===== src/rtl/fp_div_seq_ctrl_if.sv =====
// Handshake bundle for fp_div_seq_ctrl: operand request channel and result channel.
// FP_DIV_FLAGS_EN adds the 5-bit exception flags travelling with the result.
interface fp_div_seq_ctrl_if;
  logic        in_valid;
  logic        in_ready;
  logic [31:0] a;
  logic [31:0] b;
  logic        out_valid;
  logic        out_ready;
  logic [31:0] result;
  logic        busy;
`ifdef FP_DIV_FLAGS_EN
  logic [4:0]  flags;

  modport slave (
    input  in_valid, a, b, out_ready,
    output in_ready, out_valid, result, busy, flags
  );
  modport master (
    output in_valid, a, b, out_ready,
    input  in_ready, out_valid, result, busy, flags
  );
`else
  modport slave (
    input  in_valid, a, b, out_ready,
    output in_ready, out_valid, result, busy
  );
  modport master (
    output in_valid, a, b, out_ready,
    input  in_ready, out_valid, result, busy
  );
`endif
endinterface


===== src/rtl/fp_div_seq_ctrl.sv =====
// Multicycle single-precision divider controller: screen specials, restoring divide, RNE round, hold result.
// Optional FP_DIV_FLAGS_EN adds {invalid, div_by_zero, overflow, underflow, inexact} alongside result.
module fp_div_seq_ctrl #(
  parameter int BPC = 1
) (
  input logic              clk,
  input logic              rst,
  fp_div_seq_ctrl_if.slave bus
);
  localparam int K  = 26 / BPC;
  localparam int CW = $clog2(K);

  localparam logic [2:0] S_IDLE  = 3'd0;
  localparam logic [2:0] S_CHECK = 3'd1;
  localparam logic [2:0] S_DIV   = 3'd2;
  localparam logic [2:0] S_ROUND = 3'd3;
  localparam logic [2:0] S_DONE  = 3'd4;

  logic [2:0]        state_reg;
  logic [31:0]       a_reg;
  logic [31:0]       b_reg;
  logic signed [9:0] exp_reg;
  logic [23:0]       sb_reg;
  logic [24:0]       rem_reg;
  logic [25:0]       q_reg;
  logic [CW-1:0]     cnt_reg;
  logic              out_valid_reg;
  logic [31:0]       result_reg;

  logic [7:0]  ea;
  logic [7:0]  eb;
  logic [22:0] fa;
  logic [22:0] fb;
  logic        sign;
  logic        a_zero, a_inf, a_nan;
  logic        b_zero, b_inf, b_nan;
  logic        nan_case;
  logic        special;
  logic [31:0] special_result;

  assign ea   = a_reg[30:23];
  assign eb   = b_reg[30:23];
  assign fa   = a_reg[22:0];
  assign fb   = b_reg[22:0];
  assign sign = a_reg[31] ^ b_reg[31];

  // Denormals are flushed: any zero exponent counts as zero regardless of fraction.
  assign a_zero = (ea == 8'h00);
  assign a_inf  = (ea == 8'hFF) && (fa == 23'd0);
  assign a_nan  = (ea == 8'hFF) && (fa != 23'd0);
  assign b_zero = (eb == 8'h00);
  assign b_inf  = (eb == 8'hFF) && (fb == 23'd0);
  assign b_nan  = (eb == 8'hFF) && (fb != 23'd0);

  assign nan_case = a_nan | b_nan | b_zero | (a_inf & b_inf);
  assign special  = nan_case | a_inf | a_zero | b_inf;

  always_comb begin
    special_result = 32'h0000_0000;
    if (nan_case) begin
      special_result = {sign, 8'hFF, 23'd1};
    end else if (a_inf) begin
      special_result = {sign, 8'hFF, 23'd0};
    end
  end

  logic [23:0]       sa0;
  logic [23:0]       sb0;
  logic signed [9:0] e0;
  logic signed [9:0] e_init;
  logic              pre_shift;
  logic [24:0]       rem_init;

  assign sa0       = {1'b1, fa};
  assign sb0       = {1'b1, fb};
  assign e0        = $signed({2'b00, ea}) - $signed({2'b00, eb}) + 10'sd127;
  assign pre_shift = (sa0 < sb0);
  // Doubling a small dividend keeps the quotient in [1,2), so q[25] is always the hidden bit.
  assign e_init    = pre_shift ? (e0 - 10'sd1) : e0;
  assign rem_init  = pre_shift ? {sa0, 1'b0} : {1'b0, sa0};

  logic [BPC-1:0] qbits;
  logic [24:0]    rem_next;
  logic [25:0]    q_next;

  genvar gi;
  generate
    for (gi = 0; gi < BPC; gi++) begin : g_step
      logic [24:0] rin;
      logic [24:0] rsub;
      logic [24:0] keep;
      logic [24:0] rout;
      logic        ge;
      if (gi == 0) begin : g_src
        assign rin = rem_reg;
      end else begin : g_src
        assign rin = g_step[gi-1].rout;
      end
      // Partial remainder stays below 2*sb, so 25 bits never overflow after the shift.
      assign ge   = (rin >= {1'b0, sb_reg});
      assign rsub = rin - {1'b0, sb_reg};
      assign keep = ge ? rsub : rin;
      assign rout = keep << 1;
      assign qbits[BPC-1-gi] = ge;
    end
  endgenerate

  assign rem_next = g_step[BPC-1].rout;
  assign q_next   = {q_reg[25-BPC:0], qbits};

  logic              guard_bit;
  logic              round_bit;
  logic              sticky;
  logic              lsb;
  logic              round_up;
  logic              carry;
  logic [22:0]       frac;
  logic signed [9:0] e_rnd;
  logic              ovf;
  logic              unf;
  logic [31:0]       round_result;

  assign guard_bit = q_reg[1];
  assign round_bit = q_reg[0];
  assign sticky    = |rem_reg;
  assign lsb       = q_reg[2];
  assign round_up  = guard_bit & (round_bit | sticky | lsb);
  // All-ones significand plus an increment wraps frac to zero and bumps the exponent.
  assign carry     = round_up & (&q_reg[25:2]);
  assign frac      = q_reg[24:2] + {22'd0, round_up};
  assign e_rnd     = exp_reg + $signed({9'd0, carry});
  assign ovf       = (e_rnd >= 10'sd255);
  assign unf       = (e_rnd <= 10'sd0);

  always_comb begin
    round_result = {sign, e_rnd[7:0], frac};
    if (ovf) begin
      round_result = {sign, 8'hFF, 23'd0};
    end else if (unf) begin
      round_result = 32'h0000_0000;
    end
  end

`ifdef FP_DIV_FLAGS_EN
  logic [4:0] flags_reg;
  logic       div_by_zero;

  assign div_by_zero = b_zero & ~a_inf & ~a_nan;
  assign bus.flags   = flags_reg;
`endif

  always_ff @(posedge clk) begin
    if (rst) begin
      state_reg     <= S_IDLE;
      a_reg         <= 32'h0;
      b_reg         <= 32'h0;
      exp_reg       <= 10'sd0;
      sb_reg        <= 24'h0;
      rem_reg       <= 25'h0;
      q_reg         <= 26'h0;
      cnt_reg       <= '0;
      out_valid_reg <= 1'b0;
      result_reg    <= 32'h0;
`ifdef FP_DIV_FLAGS_EN
      flags_reg     <= 5'd0;
`endif
    end else begin
      case (state_reg)
        S_IDLE: begin
          if (bus.in_valid) begin
            a_reg     <= bus.a;
            b_reg     <= bus.b;
            state_reg <= S_CHECK;
          end
        end
        S_CHECK: begin
          if (special) begin
            result_reg    <= special_result;
            out_valid_reg <= 1'b1;
            state_reg     <= S_DONE;
`ifdef FP_DIV_FLAGS_EN
            flags_reg     <= {nan_case, div_by_zero, 3'b000};
`endif
          end else begin
            exp_reg   <= e_init;
            rem_reg   <= rem_init;
            sb_reg    <= sb0;
            q_reg     <= 26'h0;
            cnt_reg   <= '0;
            state_reg <= S_DIV;
          end
        end
        S_DIV: begin
          rem_reg <= rem_next;
          q_reg   <= q_next;
          cnt_reg <= cnt_reg + 1'b1;
          if (cnt_reg == CW'(K - 1)) begin
            state_reg <= S_ROUND;
          end
        end
        S_ROUND: begin
          result_reg    <= round_result;
          out_valid_reg <= 1'b1;
          state_reg     <= S_DONE;
`ifdef FP_DIV_FLAGS_EN
          flags_reg     <= {2'b00, ovf, unf, guard_bit | round_bit | sticky | ovf | unf};
`endif
        end
        S_DONE: begin
          if (bus.out_ready) begin
            out_valid_reg <= 1'b0;
            state_reg     <= S_IDLE;
          end
        end
        default: begin
          state_reg <= S_IDLE;
        end
      endcase
    end
  end

  assign bus.in_ready  = (state_reg == S_IDLE);
  assign bus.busy      = (state_reg != S_IDLE);
  assign bus.out_valid = out_valid_reg;
  assign bus.result    = result_reg;
endmodule


===== src/flat_wrapper.sv =====
// flat-port wrapper written by rule: the top's interface ports become plain ports
module fp_div_seq_ctrl_flat 
#(
  parameter int BPC = 1
)
  (clk, rst, bus_in_valid, bus_a, bus_b, bus_out_ready, bus_in_ready, bus_out_valid, bus_result, bus_busy);
  fp_div_seq_ctrl_if bus_i ();
  input logic clk;
  input logic rst;
  input wire logic [$bits(bus_i.in_valid)-1:0] bus_in_valid;
  input wire logic [$bits(bus_i.a)-1:0] bus_a;
  input wire logic [$bits(bus_i.b)-1:0] bus_b;
  input wire logic [$bits(bus_i.out_ready)-1:0] bus_out_ready;
  output wire logic [$bits(bus_i.in_ready)-1:0] bus_in_ready;
  output wire logic [$bits(bus_i.out_valid)-1:0] bus_out_valid;
  output wire logic [$bits(bus_i.result)-1:0] bus_result;
  output wire logic [$bits(bus_i.busy)-1:0] bus_busy;
  assign bus_i.in_valid = bus_in_valid;
  assign bus_i.a = bus_a;
  assign bus_i.b = bus_b;
  assign bus_i.out_ready = bus_out_ready;
  assign bus_in_ready = bus_i.in_ready;
  assign bus_out_valid = bus_i.out_valid;
  assign bus_result = bus_i.result;
  assign bus_busy = bus_i.busy;
  fp_div_seq_ctrl #(.BPC(BPC)) u_core (.clk(clk), .rst(rst), .bus(bus_i));
endmodule

===== config.mk =====
export PLATFORM = asap7
export DESIGN_NAME = fp_div_seq_ctrl_flat
export DESIGN_NICKNAME = d
export VERILOG_FILES = /design/src/rtl/fp_div_seq_ctrl_if.sv /design/src/rtl/fp_div_seq_ctrl.sv /design/src/flat_wrapper.sv
export SDC_FILE = /design/constraint.sdc
export NUM_CORES = 1
export LEC_CHECK = 0
export BUFFER_PORTS_ARGS = -buffer_cell BUFx2_ASAP7_75t_R
export CAP_MARGIN = 15
export CORE_ASPECT_RATIO = 1.4
export CORE_MARGIN = 1.2
export CORE_UTILIZATION = 55
export CORNER = TC
export CTS_CLUSTER_SIZE = 20
export DETAILED_ROUTE_END_ITERATION = 6
export HOLD_SLACK_MARGIN = 8.0
export PLACE_DENSITY = 0.87
export SETUP_SLACK_MARGIN = 10.0
export SLEW_MARGIN = 10
export SYNTH_ARGS = -nofsm -noshare
export SYNTH_HDL_FRONTEND = slang
export SYNTH_SLANG_ARGS = --single-unit

===== constraint.sdc =====
# times in ps, capacitances in fF
create_clock -name clk -period 1150 [get_ports clk]
set_input_delay 115 -clock clk [delete_from_list [all_inputs] [get_ports clk]]
set_output_delay 115 -clock clk [all_outputs]
set_load 2 [all_outputs]

===== asap7_excerpts/config.mk =====
# Excerpt of asap7/config.mk
# A value set with ?= is a default, which the design's own settings replace.
export DONT_USE_CELLS          = *x1p*_ASAP7* *xp*_ASAP7*
export DONT_USE_CELLS          += SDF* ICG*
export MIN_ROUTING_LAYER       ?= M2
export MIN_CLK_ROUTING_LAYER   ?= M4
export MAX_ROUTING_LAYER       ?= M7

===== asap7_excerpts/tech.lef =====
# Excerpt of asap7/lef/asap7_tech_1x_201209.lef
LAYER M1
  TYPE ROUTING ;
  DIRECTION VERTICAL ;
  PITCH 0.036 ;
  WIDTH 0.018 ;
END M1
LAYER M2
  TYPE ROUTING ;
  DIRECTION HORIZONTAL ;
  WIDTH 0.018 ;
  PITCH 0.045 0.036 ;
END M2
LAYER M3
  TYPE ROUTING ;
  DIRECTION VERTICAL ;
  PITCH 0.036 ;
  WIDTH 0.018 ;
END M3
LAYER M4
  TYPE ROUTING ;
  DIRECTION HORIZONTAL ;
  PITCH 0.048 ;
  WIDTH 0.024 ;
END M4
LAYER M5
  TYPE ROUTING ;
  DIRECTION VERTICAL ;
  PITCH 0.048 ;
  WIDTH 0.024 ;
END M5
LAYER M6
  TYPE ROUTING ;
  DIRECTION HORIZONTAL ;
  PITCH 0.064 ;
  WIDTH 0.032 ;
END M6
LAYER M7
  TYPE ROUTING ;
  DIRECTION VERTICAL ;
  PITCH 0.064 ;
  WIDTH 0.032 ;
  TYPE ROUTING ;
  DIRECTION VERTICAL ;
END M7
# Excerpt of asap7/lef/asap7sc7p5t_28_R_1x_220121a.lef
SITE asap7sc7p5t
  CLASS CORE ;
  SIZE 0.054 BY 0.270 ;
END asap7sc7p5t

===== asap7_excerpts/setRC.tcl =====
# Excerpt of asap7/setRC.tcl
# Resistance in kohm and capacitance in fF, per um of wire. Final timing uses extracted values instead.
set_layer_rc -layer M2 -resistance 4.62311E-02 -capacitance 1.84542E-01
set_layer_rc -layer M3 -resistance 3.63251E-02 -capacitance 1.53955E-01
set_layer_rc -layer M4 -resistance 2.03083E-02 -capacitance 1.89434E-01
set_layer_rc -layer M5 -resistance 1.93005E-02 -capacitance 1.71593E-01
set_layer_rc -layer M6 -resistance 1.18619E-02 -capacitance 1.76146E-01
set_layer_rc -layer M7 -resistance 1.25311E-02 -capacitance 1.47030E-01
set_wire_rc -signal -resistance 3.23151E-02 -capacitance 1.73323E-01
set_wire_rc -clock -resistance 5.13971E-02 -capacitance 1.44549E-01

===== asap7_excerpts/cells.lib =====
/* An excerpt, not the whole library; the values are those that the flow read. It holds, for a
   selection of cell families, the type with the most instances after synthesis (run 1). Some cells
   of the worst setup path after synthesis (run 1) are included. Delay tables are given for some
   arcs of that path. The other tables are samples, cut to their first index points. Units and
   nominal conditions, the same in each file, are given once. Everything else is left out. */
/* asap7/lib/NLDM/asap7sc7p5t_INVBUF_RVT_TT_nldm_220122.lib.gz */
library (asap7sc7p5t_INVBUF_RVT_TT_nldm_211120) {
  delay_model : table_lookup;
  capacitive_load_unit (1,ff);
  leakage_power_unit : "1pW";
  time_unit : "1ps";
  voltage_unit : "1V";
  nom_temperature : 25;
  nom_voltage : 0.7;
  operating_conditions (PVT_0P7V_25C) {
    process : 1;
    temperature : 25;
    voltage : 0.7;
  }
  cell (INVx1_ASAP7_75t_R) {
    area : 0.04374;
    leakage_power () {
      value : 51.1588;
    }
    pin (Y) {
      direction : output;
      function : "!A";
      max_capacitance : 46.08;
    }
    pin (A) {
      direction : input;
      capacitance : 0.619928;
      rise_capacitance : 0.619928;
      fall_capacitance : 0.619647;
    }
  }
}
/* asap7/lib/NLDM/asap7sc7p5t_OA_RVT_TT_nldm_211120.lib.gz */
library (asap7sc7p5t_OA_RVT_TT_nldm_211120) {
  cell (OA211x2_ASAP7_75t_R) {
    area : 0.11664;
    leakage_power () {
      value : 158.446;
    }
    pin (Y) {
      direction : output;
      function : "(A1 * B * C) + (A2 * B * C)";
      max_capacitance : 92.16;
    }
    pin (A1) {
      direction : input;
      capacitance : 0.488092;
      rise_capacitance : 0.483123;
      fall_capacitance : 0.488092;
    }
    pin (A2) {
      direction : input;
      capacitance : 0.516908;
      rise_capacitance : 0.516651;
      fall_capacitance : 0.516908;
    }
    pin (B) {
      direction : input;
      capacitance : 0.393812;
      rise_capacitance : 0.393812;
      fall_capacitance : 0.387549;
    }
    pin (C) {
      direction : input;
      capacitance : 0.404454;
      rise_capacitance : 0.404454;
      fall_capacitance : 0.395856;
    }
  }
}
/* asap7/lib/NLDM/asap7sc7p5t_SEQ_RVT_TT_nldm_220123.lib */
library (asap7sc7p5t_SEQ_RVT_TT_nldm_220123) {
  lu_table_template (delay_template_7x7) {
    variable_1 : input_net_transition;
    variable_2 : total_output_net_capacitance;
  }
  power_lut_template (passive_power_template_7x1) {
    variable_1 : input_transition_time;
  }
  cell (DFFHQNx1_ASAP7_75t_R) {
    area : 0.2916;
    leakage_power () {
      value : 229.737;
    }
    pin (QN) {
      direction : output;
      function : "IQN";
      max_capacitance : 46.08;
      timing () {
        related_pin : "CLK";
        timing_sense : non_unate;
        timing_type : rising_edge;
        cell_fall (delay_template_7x7) {
          index_1 ("5, 10, 20, 40, 80, 160, 320");
          index_2 ("0.72, 1.44, 2.88, 5.76, 11.52, 23.04, 46.08");
          values ( \
            "45.3965, 50.6291, 58.9449, 71.3712, 92.0028, 130.155, 205.035", \
            "47.1353, 52.3665, 60.6831, 73.1098, 93.7363, 131.906, 206.78", \
            "50.4067, 55.6394, 63.9543, 76.3841, 97.0178, 135.181, 210.049", \
            "56.0443, 61.2689, 69.5821, 82.014, 102.663, 140.816, 215.688", \
            "63.7522, 69.0054, 77.3232, 89.7627, 110.403, 148.556, 223.446", \
            "74.2208, 79.4393, 87.7537, 100.194, 120.85, 159.017, 233.905", \
            "88.24, 93.4425, 101.744, 114.199, 134.848, 173.039, 247.907" \
          );
        }
      }
    }
    pin (CLK) {
      direction : input;
      capacitance : 0.474736;
      rise_capacitance : 0.474467;
      fall_capacitance : 0.474736;
      internal_power () {
        when : "(!D * !QN)";
        fall_power (passive_power_template_7x1) {
          index_1 ("5, 10");
          values ( \
            "0.573837, 0.570405" \
          );
        }
      }
    }
    pin (D) {
      direction : input;
      capacitance : 0.558822;
      rise_capacitance : 0.558822;
      fall_capacitance : 0.555706;
    }
    ff (IQN,IQNN) {
      clocked_on : "CLK";
      next_state : "!D";
    }
  }
}
/* asap7/lib/NLDM/asap7sc7p5t_SIMPLE_RVT_TT_nldm_211120.lib.gz */
library (asap7sc7p5t_SIMPLE_RVT_TT_nldm_211120) {
  lu_table_template (delay_template_7x7_x1) {
    variable_1 : input_net_transition;
    variable_2 : total_output_net_capacitance;
  }
  cell (NAND2x1_ASAP7_75t_R) {
    area : 0.08748;
    leakage_power () {
      value : 91.2355;
    }
    pin (Y) {
      direction : output;
      function : "(!A) + (!B)";
      max_capacitance : 46.08;
    }
    pin (A) {
      direction : input;
      capacitance : 0.990183;
      rise_capacitance : 0.990183;
      fall_capacitance : 0.953971;
    }
    pin (B) {
      direction : input;
      capacitance : 0.990331;
      rise_capacitance : 0.988843;
      fall_capacitance : 0.990331;
    }
  }
  cell (OR5x1_ASAP7_75t_R) {
    area : 0.11664;
    pin (Y) {
      direction : output;
      function : "(A) + (B) + (C) + (D) + (E)";
      max_capacitance : 46.08;
      timing () {
        related_pin : "E";
        timing_sense : positive_unate;
        timing_type : combinational;
        cell_fall (delay_template_7x7_x1) {
          index_1 ("5, 10, 20, 40, 80, 160, 320");
          index_2 ("0.72, 1.44, 2.88, 5.76, 11.52, 23.04, 46.08");
          values ( \
            "45.4282, 49.9858, 57.2298, 69.0952, 89.6148, 127.793, 202.651", \
            "46.5301, 51.051, 58.3369, 70.1981, 90.7104, 128.885, 203.747", \
            "48.4148, 52.9409, 60.2208, 72.0801, 92.6114, 130.787, 205.631", \
            "51.6454, 56.1852, 63.4548, 75.3126, 95.836, 134.026, 208.878", \
            "56.4926, 61.1164, 68.4875, 80.4544, 101.062, 139.182, 214.048", \
            "62.7173, 67.5539, 75.1443, 87.3886, 108.389, 146.953, 221.826", \
            "71.0968, 76.2651, 84.3625, 97.1768, 118.579, 157.382, 232.573" \
          );
        }
      }
    }
    pin (A) {
      direction : input;
      capacitance : 0.516661;
      rise_capacitance : 0.516661;
      fall_capacitance : 0.515297;
    }
    pin (B) {
      direction : input;
      capacitance : 0.469667;
      rise_capacitance : 0.458156;
      fall_capacitance : 0.469667;
    }
    pin (C) {
      direction : input;
      capacitance : 0.468006;
      rise_capacitance : 0.456165;
      fall_capacitance : 0.468006;
    }
    pin (D) {
      direction : input;
      capacitance : 0.468636;
      rise_capacitance : 0.457041;
      fall_capacitance : 0.468636;
    }
    pin (E) {
      direction : input;
      capacitance : 0.505944;
      rise_capacitance : 0.493509;
      fall_capacitance : 0.505944;
    }
  }
}

# Cells and area after synthesis (run 1), for the excerpt's cell types
# lib_cell n area_um2
set synth_cell_usage {}
lappend synth_cell_usage {DFFHQNx1 190 55.404}
lappend synth_cell_usage {INVx1 146 6.386}
lappend synth_cell_usage {OA211x2 109 12.714}
lappend synth_cell_usage {NAND2x1 101 8.835}
lappend synth_cell_usage {OR5x1 9 1.050}
lappend synth_cell_usage {{other types (37)} 774 84.214}
lappend synth_cell_usage {{all cells} 1329 168.603}

# Slew, load and delay along the worst setup path after synthesis (run 1)
# No wires, ideal clock.
dict set report synth_launch {
  path_kind {flip-flop to flip-flop}
  launch_clk_at_ps 0.0
}
# lib_cell arc edge_in_out in_slew_ps fanout output_load_fF arc_delay_ps
set synth_arcs {}
lappend synth_arcs {DFFHQNx1 {CLK to QN} {rise to fall} 0.0 6 4.34 63.5}
lappend synth_arcs {OR4x1 {A to Y} {fall to fall} 44.2 4 2.67 51.2}
lappend synth_arcs {OR5x1 {D to Y} {fall to fall} 27.7 2 1.12 51.7}
lappend synth_arcs {OR4x1 {D to Y} {fall to fall} 19.5 5 4.09 54.8}
lappend synth_arcs {OR5x1 {E to Y} {fall to fall} 36.5 1 0.63 50.5}
lappend synth_arcs {BUFx3 {A to Y} {fall to fall} 15.6 8 5.74 26.3}
lappend synth_arcs {OR5x1 {E to Y} {fall to fall} 17.5 4 3.49 62.2}
lappend synth_arcs {XNOR2x1 {B to Y} {fall to rise} 35.6 3 1.69 21.4}
lappend synth_arcs {AND3x2 {C to Y} {rise to rise} 30.7 8 5.47 43.5}
lappend synth_arcs {NOR2x1 {A to Y} {rise to fall} 32.0 1 0.55 15.5}
lappend synth_arcs {OR3x1 {C to Y} {fall to fall} 14.8 1 0.53 29.1}
lappend synth_arcs {BUFx2 {A to Y} {fall to fall} 11.0 8 7.96 32.6}
lappend synth_arcs {OAI22x1 {B2 to Y} {fall to rise} 30.8 1 0.56 18.9}
dict set report synth_capture {
  t_arrival_ps 521.4
  required_ps 1131.0
  slack_ps 609.6
}

==> results of run 1 <==
cell type report:
cell class | instances | area, µm²
Fill cell | 1449 | 122
Multi-Input combinational cell | 907 | 100
Sequential cell | 190 | 55.4
Timing Repair Buffer | 108 | 7.96
Inverter | 146 | 6.42
Clock buffer | 24 | 5.51
Tap cell | 152 | 4.43
Clock inverter | 7 | 0.875
cell usage in the layout (no fill, tap or decap), types with 23 or more instances in the layout:
cell type             instances
AND2x2_ASAP7_75t_R           77
AND4x1_ASAP7_75t_R           28
AO21x1_ASAP7_75t_R           85
AO221x1_ASAP7_75t_R          24
AO32x1_ASAP7_75t_R           24
AOI21x1_ASAP7_75t_R          38
BUFx2_ASAP7_75t_R           103
DFFHQNx1_ASAP7_75t_R        190
INVx1_ASAP7_75t_R           145
MAJx2_ASAP7_75t_R            23
NAND2x1_ASAP7_75t_R         101
NOR2x1_ASAP7_75t_R           42
OA211x2_ASAP7_75t_R         109
OA21x2_ASAP7_75t_R           47
OR3x1_ASAP7_75t_R            61
XNOR2x2_ASAP7_75t_R          73
worst register-to-register path: stages, from the launching register on:
cell,delay (ps)
DFFHQNx1_ASAP7_75t_R,73
OR4x1_ASAP7_75t_R,56
OR5x1_ASAP7_75t_R,54
OR4x1_ASAP7_75t_R,58
OR5x1_ASAP7_75t_R,81
OR5x1_ASAP7_75t_R,70
XNOR2x1_ASAP7_75t_R,23
AND3x2_ASAP7_75t_R,47
NOR2x1_ASAP7_75t_R,18
OR3x1_ASAP7_75t_R,60
OAI22x1_ASAP7_75t_R,28
layer usage:
metal / wire length, µm / global-route usage (%)
M7: 0 / 0
M3: 1810 / 22.6
M5: 53 / 1.81
M6: 0 / 0
M4: 316 / 2.77
M2: 1180 / 21.8
metrics by stage:
stage / setup slack [ps] / std cells / hold slack [ps]
2_1_floorplan: 610 / 1329 / 50.5
3_3_place_gp: 588 / 1503 / 52.3
3_5_place_dp: 577 / 1503 / 52.2
4_1_cts: 566 / 1534 / 52.1
5_1_grt: 544 / 1534 / 49.6
6_report: 561 / 1534 / 51.8
report_power, final:
part	leakage, nW	switching [W]	internal (W)	total [W]
registers	42.3	0.0000561	0.000262	0.000319
logic	107	0.000334	0.000402	0.000736
clock network	9.21	0.0000761	0.000105	0.000181
total	158	0.000467	0.000769	0.00124
final timing paths:
check             cells past startpoint                     to             startpoint  slack, ps
setup / recovery                     10  u_core.bus.result[30]       u_core.q_reg[18]        561
hold / removal                        1  u_core.bus.result[26]  u_core.bus.result[26]         52
setup reg to reg                     10  u_core.bus.result[30]       u_core.q_reg[18]        561
hold reg to reg                       1  u_core.bus.result[26]  u_core.bus.result[26]         52
cells in the mapped netlist (2+ instances only):
| cell type | instances |
|---|---|
| DFFHQNx1_ASAP7_75t_R | 190 |
| INVx1_ASAP7_75t_R | 146 |
| OA211x2_ASAP7_75t_R | 109 |
| NAND2x1_ASAP7_75t_R | 101 |
| AO21x1_ASAP7_75t_R | 85 |
| BUFx2_ASAP7_75t_R | 82 |
| AND2x2_ASAP7_75t_R | 77 |
| XNOR2x2_ASAP7_75t_R | 73 |
| OR3x1_ASAP7_75t_R | 61 |
| OA21x2_ASAP7_75t_R | 47 |
| NOR2x1_ASAP7_75t_R | 42 |
| AOI21x1_ASAP7_75t_R | 38 |
| AND4x1_ASAP7_75t_R | 28 |
| AO221x1_ASAP7_75t_R | 24 |
| AO32x1_ASAP7_75t_R | 24 |
| MAJx2_ASAP7_75t_R | 23 |
| AND3x1_ASAP7_75t_R | 20 |
| OAI21x1_ASAP7_75t_R | 20 |
| OR4x1_ASAP7_75t_R | 18 |
| OR2x2_ASAP7_75t_R | 17 |
| XOR2x2_ASAP7_75t_R | 16 |
| AND5x1_ASAP7_75t_R | 12 |
| AND2x4_ASAP7_75t_R | 11 |
| AO22x1_ASAP7_75t_R | 10 |
| OAI22x1_ASAP7_75t_R | 10 |
| OR5x1_ASAP7_75t_R | 9 |
| FAx1_ASAP7_75t_R | 7 |
| AOI211x1_ASAP7_75t_R | 5 |
| AOI22x1_ASAP7_75t_R | 5 |
| NOR3x1_ASAP7_75t_R | 3 |
| OA31x2_ASAP7_75t_R | 3 |
| BUFx6f_ASAP7_75t_R | 2 |
| NAND3x1_ASAP7_75t_R | 2 |
kinds of logic after synthesis:
kind of cell	Yosys count	share of synthesized area, %
AOI/OAI and AO/OA	385	26.1
xor gates and xnor gates	90	8.57
adders and majority gates	30	2.64
buffers and inverters	232	7.63
DFF	190	32.9
and+or+nand+nor	402	22.2
==> metrics.md, run 1 <==
| Metric | Value |
|---|---|
| Final count of hold timing violations | 0 |
| Top cell type by total area after synthesis | DFFHQNx1_ASAP7_75t_R |
| Die outline height | 23.1 µm |
| Fraction of the yosys area taken by sequential cells | 32.9% |
| Total setup buffers inserted after CTS | 0 |
| Placer congestion estimate | 0.578 |
| Global-route wire length before repair | 5420 µm |
| Count of standard-cell rows | 76 |
| Area Growth Syn to Fin | 7.32% |
| Critical setup path kind | reg -> reg |
| NumNets Final | 1445 |
| Starting density of the core | 55.7% |
| Pwr dens | 6830 mW/mm² |
| Cell type with the highest occurrence count on the critical path | OR5x1_ASAP7_75t_R |
| Via count | 12153 |
| Iteration-0 DRC Markers | 249 |
| Normalized max-slew margin | 18.6% |
| Overall power after layout | 0.00124 W |
| Final total negative setup slack | 0 ps |
| Total of buffers placed on input and output ports | 102 |
| Number of iterations in the first detailed-routing pass | 5 |
| Cell type group with the largest total delay on the critical path | simple AND/OR/NAND/NOR gates |
| Worst skew pair latency | 91 ps |
| Clock Tree Buf Depth | 2 |
| Worst min-delay path category | reg -> reg |
| Share of the synthesized area in the top cell type | 32.9% |
| Post-route fraction of the period consumed by the critical path | 51.2% |
| Warning count from the yosys run | 1 |
| Vias per std cell | 7.92 |
| Maximum number of pins on one net before global-route repair | 109 |
| Drt wl/cell | 2.19 µm |
| Setup Skew | 8.23 ps |
| Core Util, Final | 59.8% |
| Final instance area | 181 µm² |
| Endpoint arrival time on the critical path | 658 ps |
| Fraction of layout cells with a size suffix above 1 | 37.7% |
| Clock-pin transition on the worst setup and hold timing paths | 19 ps |
| Critical path, cell by cell | OR4x1, OR5x1, OR4x1, OR5x1, OR5x1, XNOR2x1, AND3x2, NOR2x1, OR3x1, OAI22x1 |
| Global-route usage over all layers | 10.2% |
| Outcome | finished, final reports clean |
| Nature of the critical path startpoint | register |
| Buffers & Inverters on Critical Path | 0 |
| Flop and latch count out of synthesis | 190 |
| Main area contributors after synthesis | DFFHQNx1_ASAP7_75t_R, OA211x2_ASAP7_75t_R, XNOR2x2_ASAP7_75t_R |
| CTS tree | done |
| DRC violations left | 0 |
| MaxCap Viol Count | 0 |
| Count of different cell masters after synthesis | 42 |
| Slew Viols, Final | 0 |
| Synth async-reset ratio | 0% |
| Setup repair after global routing missed its margin | false |
| Maximum vdd ir drop | 2290 µV |
| Critical path capture point type | register |
| CTS resizes | 0 |
| Horiz. Die Dim | 17.2 µm |
| Number of buffers inserted during clock tree synthesis | 17 |
| Global route overflow | 0 |
| Antenna-violating nets left | 0 |
| Antenna diode count | 0 |
| Peak Freq | 1700 MHz |
| Post-Route WL | 3360 µm |
| Mean cell area of the mapped netlist | 0.127 µm² |
| Post-layout minimum cycle time | 589 ps |
| Setup Viol. Count Final | 0 |
| Placeable core region | 303 µm² |
| Synth Instances | 1329 |
| Static leakage | 158 nW |
| Actual transition at the worst max-transition pin | 261 ps |
| Clk Tree Root Cell | BUFx4_ASAP7_75t_R |
| CTS H-tree depth | 4 |
| Die Outline Area | 398 µm² |
| Via count of the first global-routing pass | 11121 |
| Clock sink count | 190 |
| Slowest cell delay on critical path | 80 ps |
| Crit path max fanout | 8 |
| Prevailing post-synth register cell | DFFHQNx1_ASAP7_75t_R |
| Post-placement cell area | 175 µm² |
| Hold buffers post-CTS | 0 |
| Cell area after synthesis | 169 µm² |
| Worst path slowest cell | OR5x1_ASAP7_75t_R |
| Critical path data required time | 1219 ps |
| Post-detail-place hpwl | 2440 µm |
| Net count after synthesis | 1404 |
| Top-level port count | 103 |
Note: power is estimated with default switching activity, not from simulation.
==> run 2, diff against run 1 <==
- clock period: 1150 -> 580 ps (I/O delays scaled with it)
==> run 2 against run 1 <==
Against the previous run:
- non-clock buffer count rose by 79
- via count increased by 3.3%
- first-iteration DRC count increased by 8.8%
- critical path type unchanged
- clock-buffer cell count fell by 2
- final cell count increased by 5.2%
- die area unchanged
- largest power group unchanged
- worst hold slack worse by 37 ps
- clock power up 110%
- sequential cell count stayed put
- combinational power increased by 100%
==> metrics.md, run 2 (same netlist as run 1, synthesis figures left out) <==
| Metric | Value |
|---|---|
| Global route overflow | 0 (unchanged) |
| Critical path data required time | 650 ps (-569 ps) |
| Number of iterations in the first detailed-routing pass | 4 (-1) |
| CTS H-tree depth | 4 (unchanged) |
| Via count of the first global-routing pass | 11702 (+5.2%) |
| Final total negative setup slack | 0 ps (unchanged) |
| Via count | 12557 (+3.3%) |
| Final instance area | 189 µm² (+4.5%) |
| Horiz. Die Dim | 17.2 µm (unchanged) |
| Antenna diode count | 0 (unchanged) |
| Startpoint of the most critical register-to-register path | u_core.q_reg[10] |
| Starting density of the core | 55.7% (unchanged) |
| Commonest non-fill, non-tap cell in the layout | DFFHQNx1_ASAP7_75t_R |
| Area of all sequential standard cells | 55.4 µm² (unchanged) |
| Post-layout minimum cycle time | 552 ps (-37.1 ps) |
| Setup slack on the worst flop-to-flop path | 28 ps (-533 ps) |
| Setup Skew | 8.74 ps (+0.507 ps) |
| Fill cell count | 1313 (-9.4%) |
| Iteration-0 DRC Markers | 271 (+8.8%) |
| Critical path, cell by cell | OR4x1, OR5x1, OR4x1, OR5x1, OR5x1, XNOR2x1, AND3x2, NOR2x1, OR3x2, OAI22x1 |
| Global-route M2 utilization | 21.6% (-0.29 points) |
| Worst skew pair latency | 91 ps (about the same) |
| Antenna-violating nets left | 0 (unchanged) |
| GR Layer Usage M3 | 24.0% (+1.4 points) |
| Vias per std cell | 7.78 (-1.8%) |
| Final count of hold timing violations | 0 (unchanged) |
| Post-detail-place hpwl | 2480 µm (+1.9%) |
| Setup Viol. Count Final | 0 (unchanged) |
| Clk Tree Root Cell | BUFx4_ASAP7_75t_R |
| Crit path max fanout | 8 (unchanged) |
| Maximum vdd ir drop | 4910 µV (+110%) |
| DRC violations left | 0 (unchanged) |
| Setup repair after global routing missed its margin | false |
| Clock sink count | 190 (unchanged) |
| Slew Viols, Final | 0 (unchanged) |
| Die Outline Area | 398 µm² (unchanged) |
| Peak Freq | 1810 MHz (+6.7%) |
| Post-placement cell area | 176 µm² (+0.92%) |
| Final instance count without filler cells | 1614 (+5.2%) |
| Commonest cells after routing, fill and taps aside | DFFHQNx1_ASAP7_75t_R, BUFx2_ASAP7_75t_R, INVx1_ASAP7_75t_R |
| Clock-pin transition on the worst setup and hold timing paths | 19 ps (about the same) |
| Placer congestion estimate | 0.577 (-0.22%) |
| Post-Route WL | 3500 µm (+4.0%) |
| Global-route usage over all layers | 10.6% (+0.40 points) |
| Cells after DPL | 1514 (+0.73%) |
| Slowest cell delay on critical path | 72 ps (-7 ps) |
| Number of buffers inserted during clock tree synthesis | 17 (unchanged) |
| Area of combinational cells with multiple inputs | 100 µm² (about the same) |
| Most Crowded Layer GR | M3 |
| Global-route wire length before repair | 5620 µm (+3.6%) |
| Cell type with the highest occurrence count on the critical path | OR5x1_ASAP7_75t_R |
| Critical setup path kind | reg -> reg |
| Count of standard-cell rows | 76 (unchanged) |
| Maximum number of pins on one net before global-route repair | 93 (-15%) |
| Worst setup timing slack at the placement stage | 23.6 ps (-554 ps) |
| Worst min-delay path category | in -> reg |
| Hold Startpoint | bus_a[9] |
| Total of buffers placed on input and output ports | 102 (unchanged) |
| Fraction of layout cells with a size suffix above 1 | 41.2% (+3.5 points) |
| MaxCap Viol Count | 0 (unchanged) |
| Placeable core region | 303 µm² (unchanged) |
| NumNets Final | 1524 (+5.5%) |
| Die outline height | 23.1 µm (unchanged) |
| Setup slack after layout | 28.1 ps (-533 ps) |
| Static leakage | 167 nW (+5.2%) |
| Drt wl/cell | 2.17 µm (-1.1%) |
| M4 track demand over resource | 2.57% (-0.19 points) |
| Outcome | finished, final reports clean |
| Critical path capture point type | register |
| Overall power after layout | 0.00248 W (+100%) |
| Worst path slowest cell | DFFHQNx1_ASAP7_75t_R |
| Worst Reg-to-Reg Cells | 10 (unchanged) |
| R2R Path End | u_core.bus.result[30] |
| Nature of the critical path startpoint | register |
| Endpoint arrival time on the critical path | 622 ps (-36 ps) |
| Normalized max-slew margin | 43.3% (+25 points) |
| Actual transition at the worst max-transition pin | 181 ps (-79.2 ps) |
| Pwr dens | 13100 mW/mm² (+92%) |
| Hold Path Stages | 3 (+2) |
| Area Growth Syn to Fin | 12.1% |
| Clock Tree Buf Depth | 2 (unchanged) |
| CTS tree | done |
| Post-route fraction of the period consumed by the critical path | 95.2% (+44 points) |
| End point of the most critical hold path | u_core.a_reg[9] |
| Top-level port count | 103 (unchanged) |
[run 2: repair_timing]
action                     in CTS  in global routing
setup endpoints to repair       0                  9
hold buffers                   65                  1
hold endpoints to repair       65                  1
resized for setup               0                  1
setup buffers                   0                  2
[run 2: worst max-delay path by stage]
stage | depth (start not counted) | startpoint | to | slack (ps)
global placement | 15 | u_core.b_reg[23] | u_core.exp_reg[8] | 36
global route | 15 | u_core.b_reg[23] | u_core.exp_reg[8] | 13
floorplan | 12 | u_core.q_reg[18] | u_core.bus.result[30] | 40
detailed placement | 15 | u_core.b_reg[23] | u_core.exp_reg[8] | 24
CTS | 15 | u_core.b_reg[23] | u_core.exp_reg[8] | 23
finish | 10 | u_core.q_reg[10] | u_core.bus.result[30] | 28
[run 2: layout make-up]
cell class              count  share of cell area, %
flip-flops and latches    190                   29.3
repair buffers            187                   7.70
clock inverters            10                   1.37
well taps                 152                   2.34
multi-input cells         907                   53.1
clock buffers              22                   2.81
inverters                 146                   3.39
[run 2: power by group]
part | internal, W | total [W] | leakage, nW | switching [W]
combinational | 0.000807 | 0.00147 | 115 | 0.000667
sequential | 0.000520 | 0.000633 | 42.3 | 0.000113
clock | 0.000208 | 0.000372 | 9.62 | 0.000164
total | 0.00154 | 0.00248 | 167 | 0.000945
[run 2: worst max-delay path, delay by kind of cell (launching register included)]
kind | cells | cell delay (ps)
simple gates | 8 | 410
xor+xnor | 1 | 24
compound gates | 1 | 23
flops | 1 | 72
[run 2: per-stage QoR]
step	hold WS, ps	utilization [%]
2_1_floorplan	50.5	-
4_1_cts	11.8	62.4
3_3_place_gp	52.2	58.0
3_5_place_dp	52.5	58.2
6_report	14.8	62.5
5_1_grt	8.08	62.5
[run 2: metal layers]
layer  wire length [µm]  part of all wire, %  up-vias
M1                    -                    -     4889
M2                 1190                   34     6825
M3                 1900                   54      768
M4                  313                  9.0       75
M5                   88                  2.5        0
M6                    0                    0        0
M7                    0                    0        -
==> run 3, diff against run 2 <==
- BUFFER_PORTS_ARGS: -buffer_cell BUFx2_ASAP7_75t_R -> -buffer_cell BUFx3_ASAP7_75t_R
==> run 3 against run 2 <==
Against the previous run:
- clock-buffer cell count increased by 1
- setup slack lost 4.6 ps
- final area decreased by 0.80%
- largest cell class unchanged
==> metrics.md, run 3 (same netlist as run 1, synthesis figures left out) <==
| Metric | Value |
|---|---|
| MaxCap Viol Count | 0 (unchanged) |
| Antenna-violating nets left | 0 (unchanged) |
| CP endpoint | u_core.bus.result[24] |
| Commonest cells after routing, fill and taps aside | DFFHQNx1_ASAP7_75t_R, INVx1_ASAP7_75t_R, BUFx3_ASAP7_75t_R |
| Core Util, Final | 62.0% (-0.50 points) |
| NumNets Final | 1524 (unchanged) |
| Maximum vdd ir drop | 5360 µV (+9.1%) |
| Buffers & Inverters on Critical Path | 0 (unchanged) |
| Clock group share of total power | 13.1% (-1.9 points) |
| Actual transition at the worst max-transition pin | 269 ps (+87.3 ps) |
| Endpoint arrival time on the critical path | 624 ps (+2 ps) |
| Switching Fraction | 38.3% (+0.23 points) |
| Via count of the first global-routing pass | 11503 (-1.7%) |
| Post-detail-place hpwl | 2500 µm (+0.45%) |
| Worst Reg-to-Reg Cells | 10 (unchanged) |
| Setup repair after global routing missed its margin | false |
| DRC violations left | 0 (unchanged) |
| Startpoint of the most critical register-to-register path | u_core.q_reg[19] |
| Drt wl/cell | 2.16 µm (-0.43%) |
| Die Outline Area | 398 µm² (unchanged) |
| Post-Route WL | 3480 µm (-0.43%) |
| Slowest cell delay on critical path | 68 ps (-5 ps) |
| Number of buffers inserted during clock tree synthesis | 17 (unchanged) |
| Critical path data required time | 647 ps (-2 ps) |
| Final count of hold timing violations | 0 (unchanged) |
| Cell type with the highest occurrence count on the critical path | OR5x1_ASAP7_75t_R |
| Peak Freq | 1800 MHz (-0.83%) |
| Critical path, cell by cell | OR4x1, OR5x1, OR4x1, OR5x1, OR5x1, XNOR2x1, AND3x2, NOR2x1, OR3x1, OAI22x1 |
| Worst skew pair latency | 88 ps (-3 ps) |
| Global-route wire length before repair | 5580 µm (-0.61%) |
| Antenna diode count | 0 (unchanged) |
| Setup slack on the worst flop-to-flop path | 23 ps (-5 ps) |
| Via count | 12562 (+0.040%) |
| Setup Skew | 7.25 ps (-1.49 ps) |
| Iteration-0 DRC Markers | 365 (+35%) |
| Area Growth Syn to Fin | 11.2% |
| Outcome | finished, final reports clean |
| Clock-pin transition on the worst setup and hold timing paths | 18 ps (about the same) |
| Critical setup path kind | reg -> reg |
| Vias per std cell | 7.78 (about the same) |
| Global-route usage over all layers | 10.5% (-0.061 points) |
| Fill cell count | 1364 (+3.9%) |
| Final total negative setup slack | 0 ps (unchanged) |
| Clock Tree Buf Depth | 2 (unchanged) |
| Post-layout minimum cycle time | 557 ps (+4.63 ps) |
| Maximum number of pins on one net before global-route repair | 93 (unchanged) |
| Placer congestion estimate | 0.577 (about the same) |
| Horiz. Die Dim | 17.2 µm (unchanged) |
| Internal power | 0.00150 W (-2.4%) |
| CTS tree | done |
| Pwr dens | 13000 mW/mm² (-1.2%) |
| Global route overflow | 0 (unchanged) |
| Clock sink count | 190 (unchanged) |
| Total net switching power | 0.000931 W (-1.4%) |
| Commonest non-fill, non-tap cell in the layout | DFFHQNx1_ASAP7_75t_R |
| Cell type group with the largest total delay on the critical path | simple AND/OR/NAND/NOR gates |
| Die outline height | 23.1 µm (unchanged) |
| Starting density of the core | 55.7% (unchanged) |
| Number of iterations in the first detailed-routing pass | 5 (+1) |
| CTS H-tree depth | 4 (unchanged) |
| Top-level port count | 103 (unchanged) |
| Critical path capture point type | register |
| Count of standard-cell rows | 76 (unchanged) |
| Worst min-delay path category | in -> reg |
| Normalized max-slew margin | 16.0% (-27 points) |
| Static leakage | 168 nW (+1.2%) |
| Worst path slowest cell | DFFHQNx1_ASAP7_75t_R |
| Cell count along the critical path | 10 (unchanged) |
| Fraction of layout cells with a size suffix above 1 | 41.1% (-0.068 points) |
| R2R Path End | u_core.bus.result[24] |
| Proportion of power drawn by flip-flops and latches | 26.0% (+0.5 points) |
| Total of buffers placed on input and output ports | 102 (unchanged) |
| Placeable core region | 303 µm² (unchanged) |
| Worst setup path startpoint | u_core.q_reg[19] |
| Post-route fraction of the period consumed by the critical path | 96.0% (+0.80 points) |
| Slew Viols, Final | 0 (unchanged) |
| Setup Viol. Count Final | 0 (unchanged) |
| Clk Tree Root Cell | BUFx4_ASAP7_75t_R |
| Combinational Power Share | 60.9% (+1.4 points) |
| Nature of the critical path startpoint | register |
| Crit path max fanout | 8 (unchanged) |
==> run 3: cell count changes in the layout (fill, tap and decap cells not counted), sizes merged <==
cell,delta
INV,+6
CKINVDC,-7
BUF,+1
==> run 3: repair_timing <==
action / in CTS / in global routing
hold buffers: 65 / 0
resized for setup: 0 / 0
endpoints found under the setup margin: 0 / 1
hold endpoints to repair: 65 / 0
setup buffers: 0 / 2
==> run 3: cell type report <==
type | instances | area, µm² | share of cell area [%]
inverters | 146 | 6.40 | 3.41
multi-input cells | 907 | 100 | 53.5
well taps | 152 | 4.43 | 2.36
clock inverters | 9 | 0.860 | 0.459
clock buffers | 23 | 4.46 | 2.38
flip-flops and latches | 190 | 55.4 | 29.5
repair buffers | 187 | 15.6 | 8.34
==> run 3: power groups by stage <==
| stage | sequential (W) | clock (W) | combinational [W] |
|---|---|---|---|
| 6_report | 0.000633 | 0.000318 | 0.00148 |
| 3_3_place_gp | 0.000645 | 0 | 0.00144 |
| 4_1_cts | 0.000633 | 0.000318 | 0.00147 |
| 5_1_grt | 0.000638 | 0.000330 | 0.00154 |
| 2_1_floorplan | 0.000619 | 0 | 0.00136 |
| 3_5_place_dp | 0.000647 | 0 | 0.00146 |
==> run 3: worst min-delay path: stages <==
cell                 delay (ps)
BUFx2_ASAP7_75t_R            15
BUFx3_ASAP7_75t_R            16
OA211x2_ASAP7_75t_R          29
==> run 3: worst min-delay path by stage <==
stage / cells after the start / endpoint / slack [ps] / startpoint
floorplan: 1 / u_core.bus.result[31] / 50 / u_core.bus.result[31]
global placement: 1 / u_core.bus.result[24] / 52 / u_core.bus.result[24]
detailed placement: 1 / u_core.bus.result[26] / 52 / u_core.bus.result[26]
CTS: 3 / u_core.b_reg[5] / 13 / bus_b[5]
global route: 3 / u_core.b_reg[26] / 9 / bus_b[26]
finish: 3 / u_core.b_reg[2] / 16 / bus_b[2]
==> run 3: per-stage QoR <==
stage	hold slack (ps)	setup slack [ps]	power, W	instances	instance area, µm²
after CTS	12.6	25.3	0.00242	1611	187
after floorplan	50.5	39.6	0.00198	1329	169
after global placement	52.2	36.4	0.00208	1514	177
final	15.9	23.5	0.00243	1614	188
after global routing	9.18	12.4	0.00251	1614	188
after detailed placement	52.2	25.2	0.00210	1514	177
==> run 3: metal layers <==
layer	global-route usage (%)	vias up	wire [µm]
M1	-	4889	-
M2	21.8	6838	1190
M3	23.9	768	1900
M4	2.67	67	329
M5	2.16	0	58
M6	0	0	0
M7	0	-	0
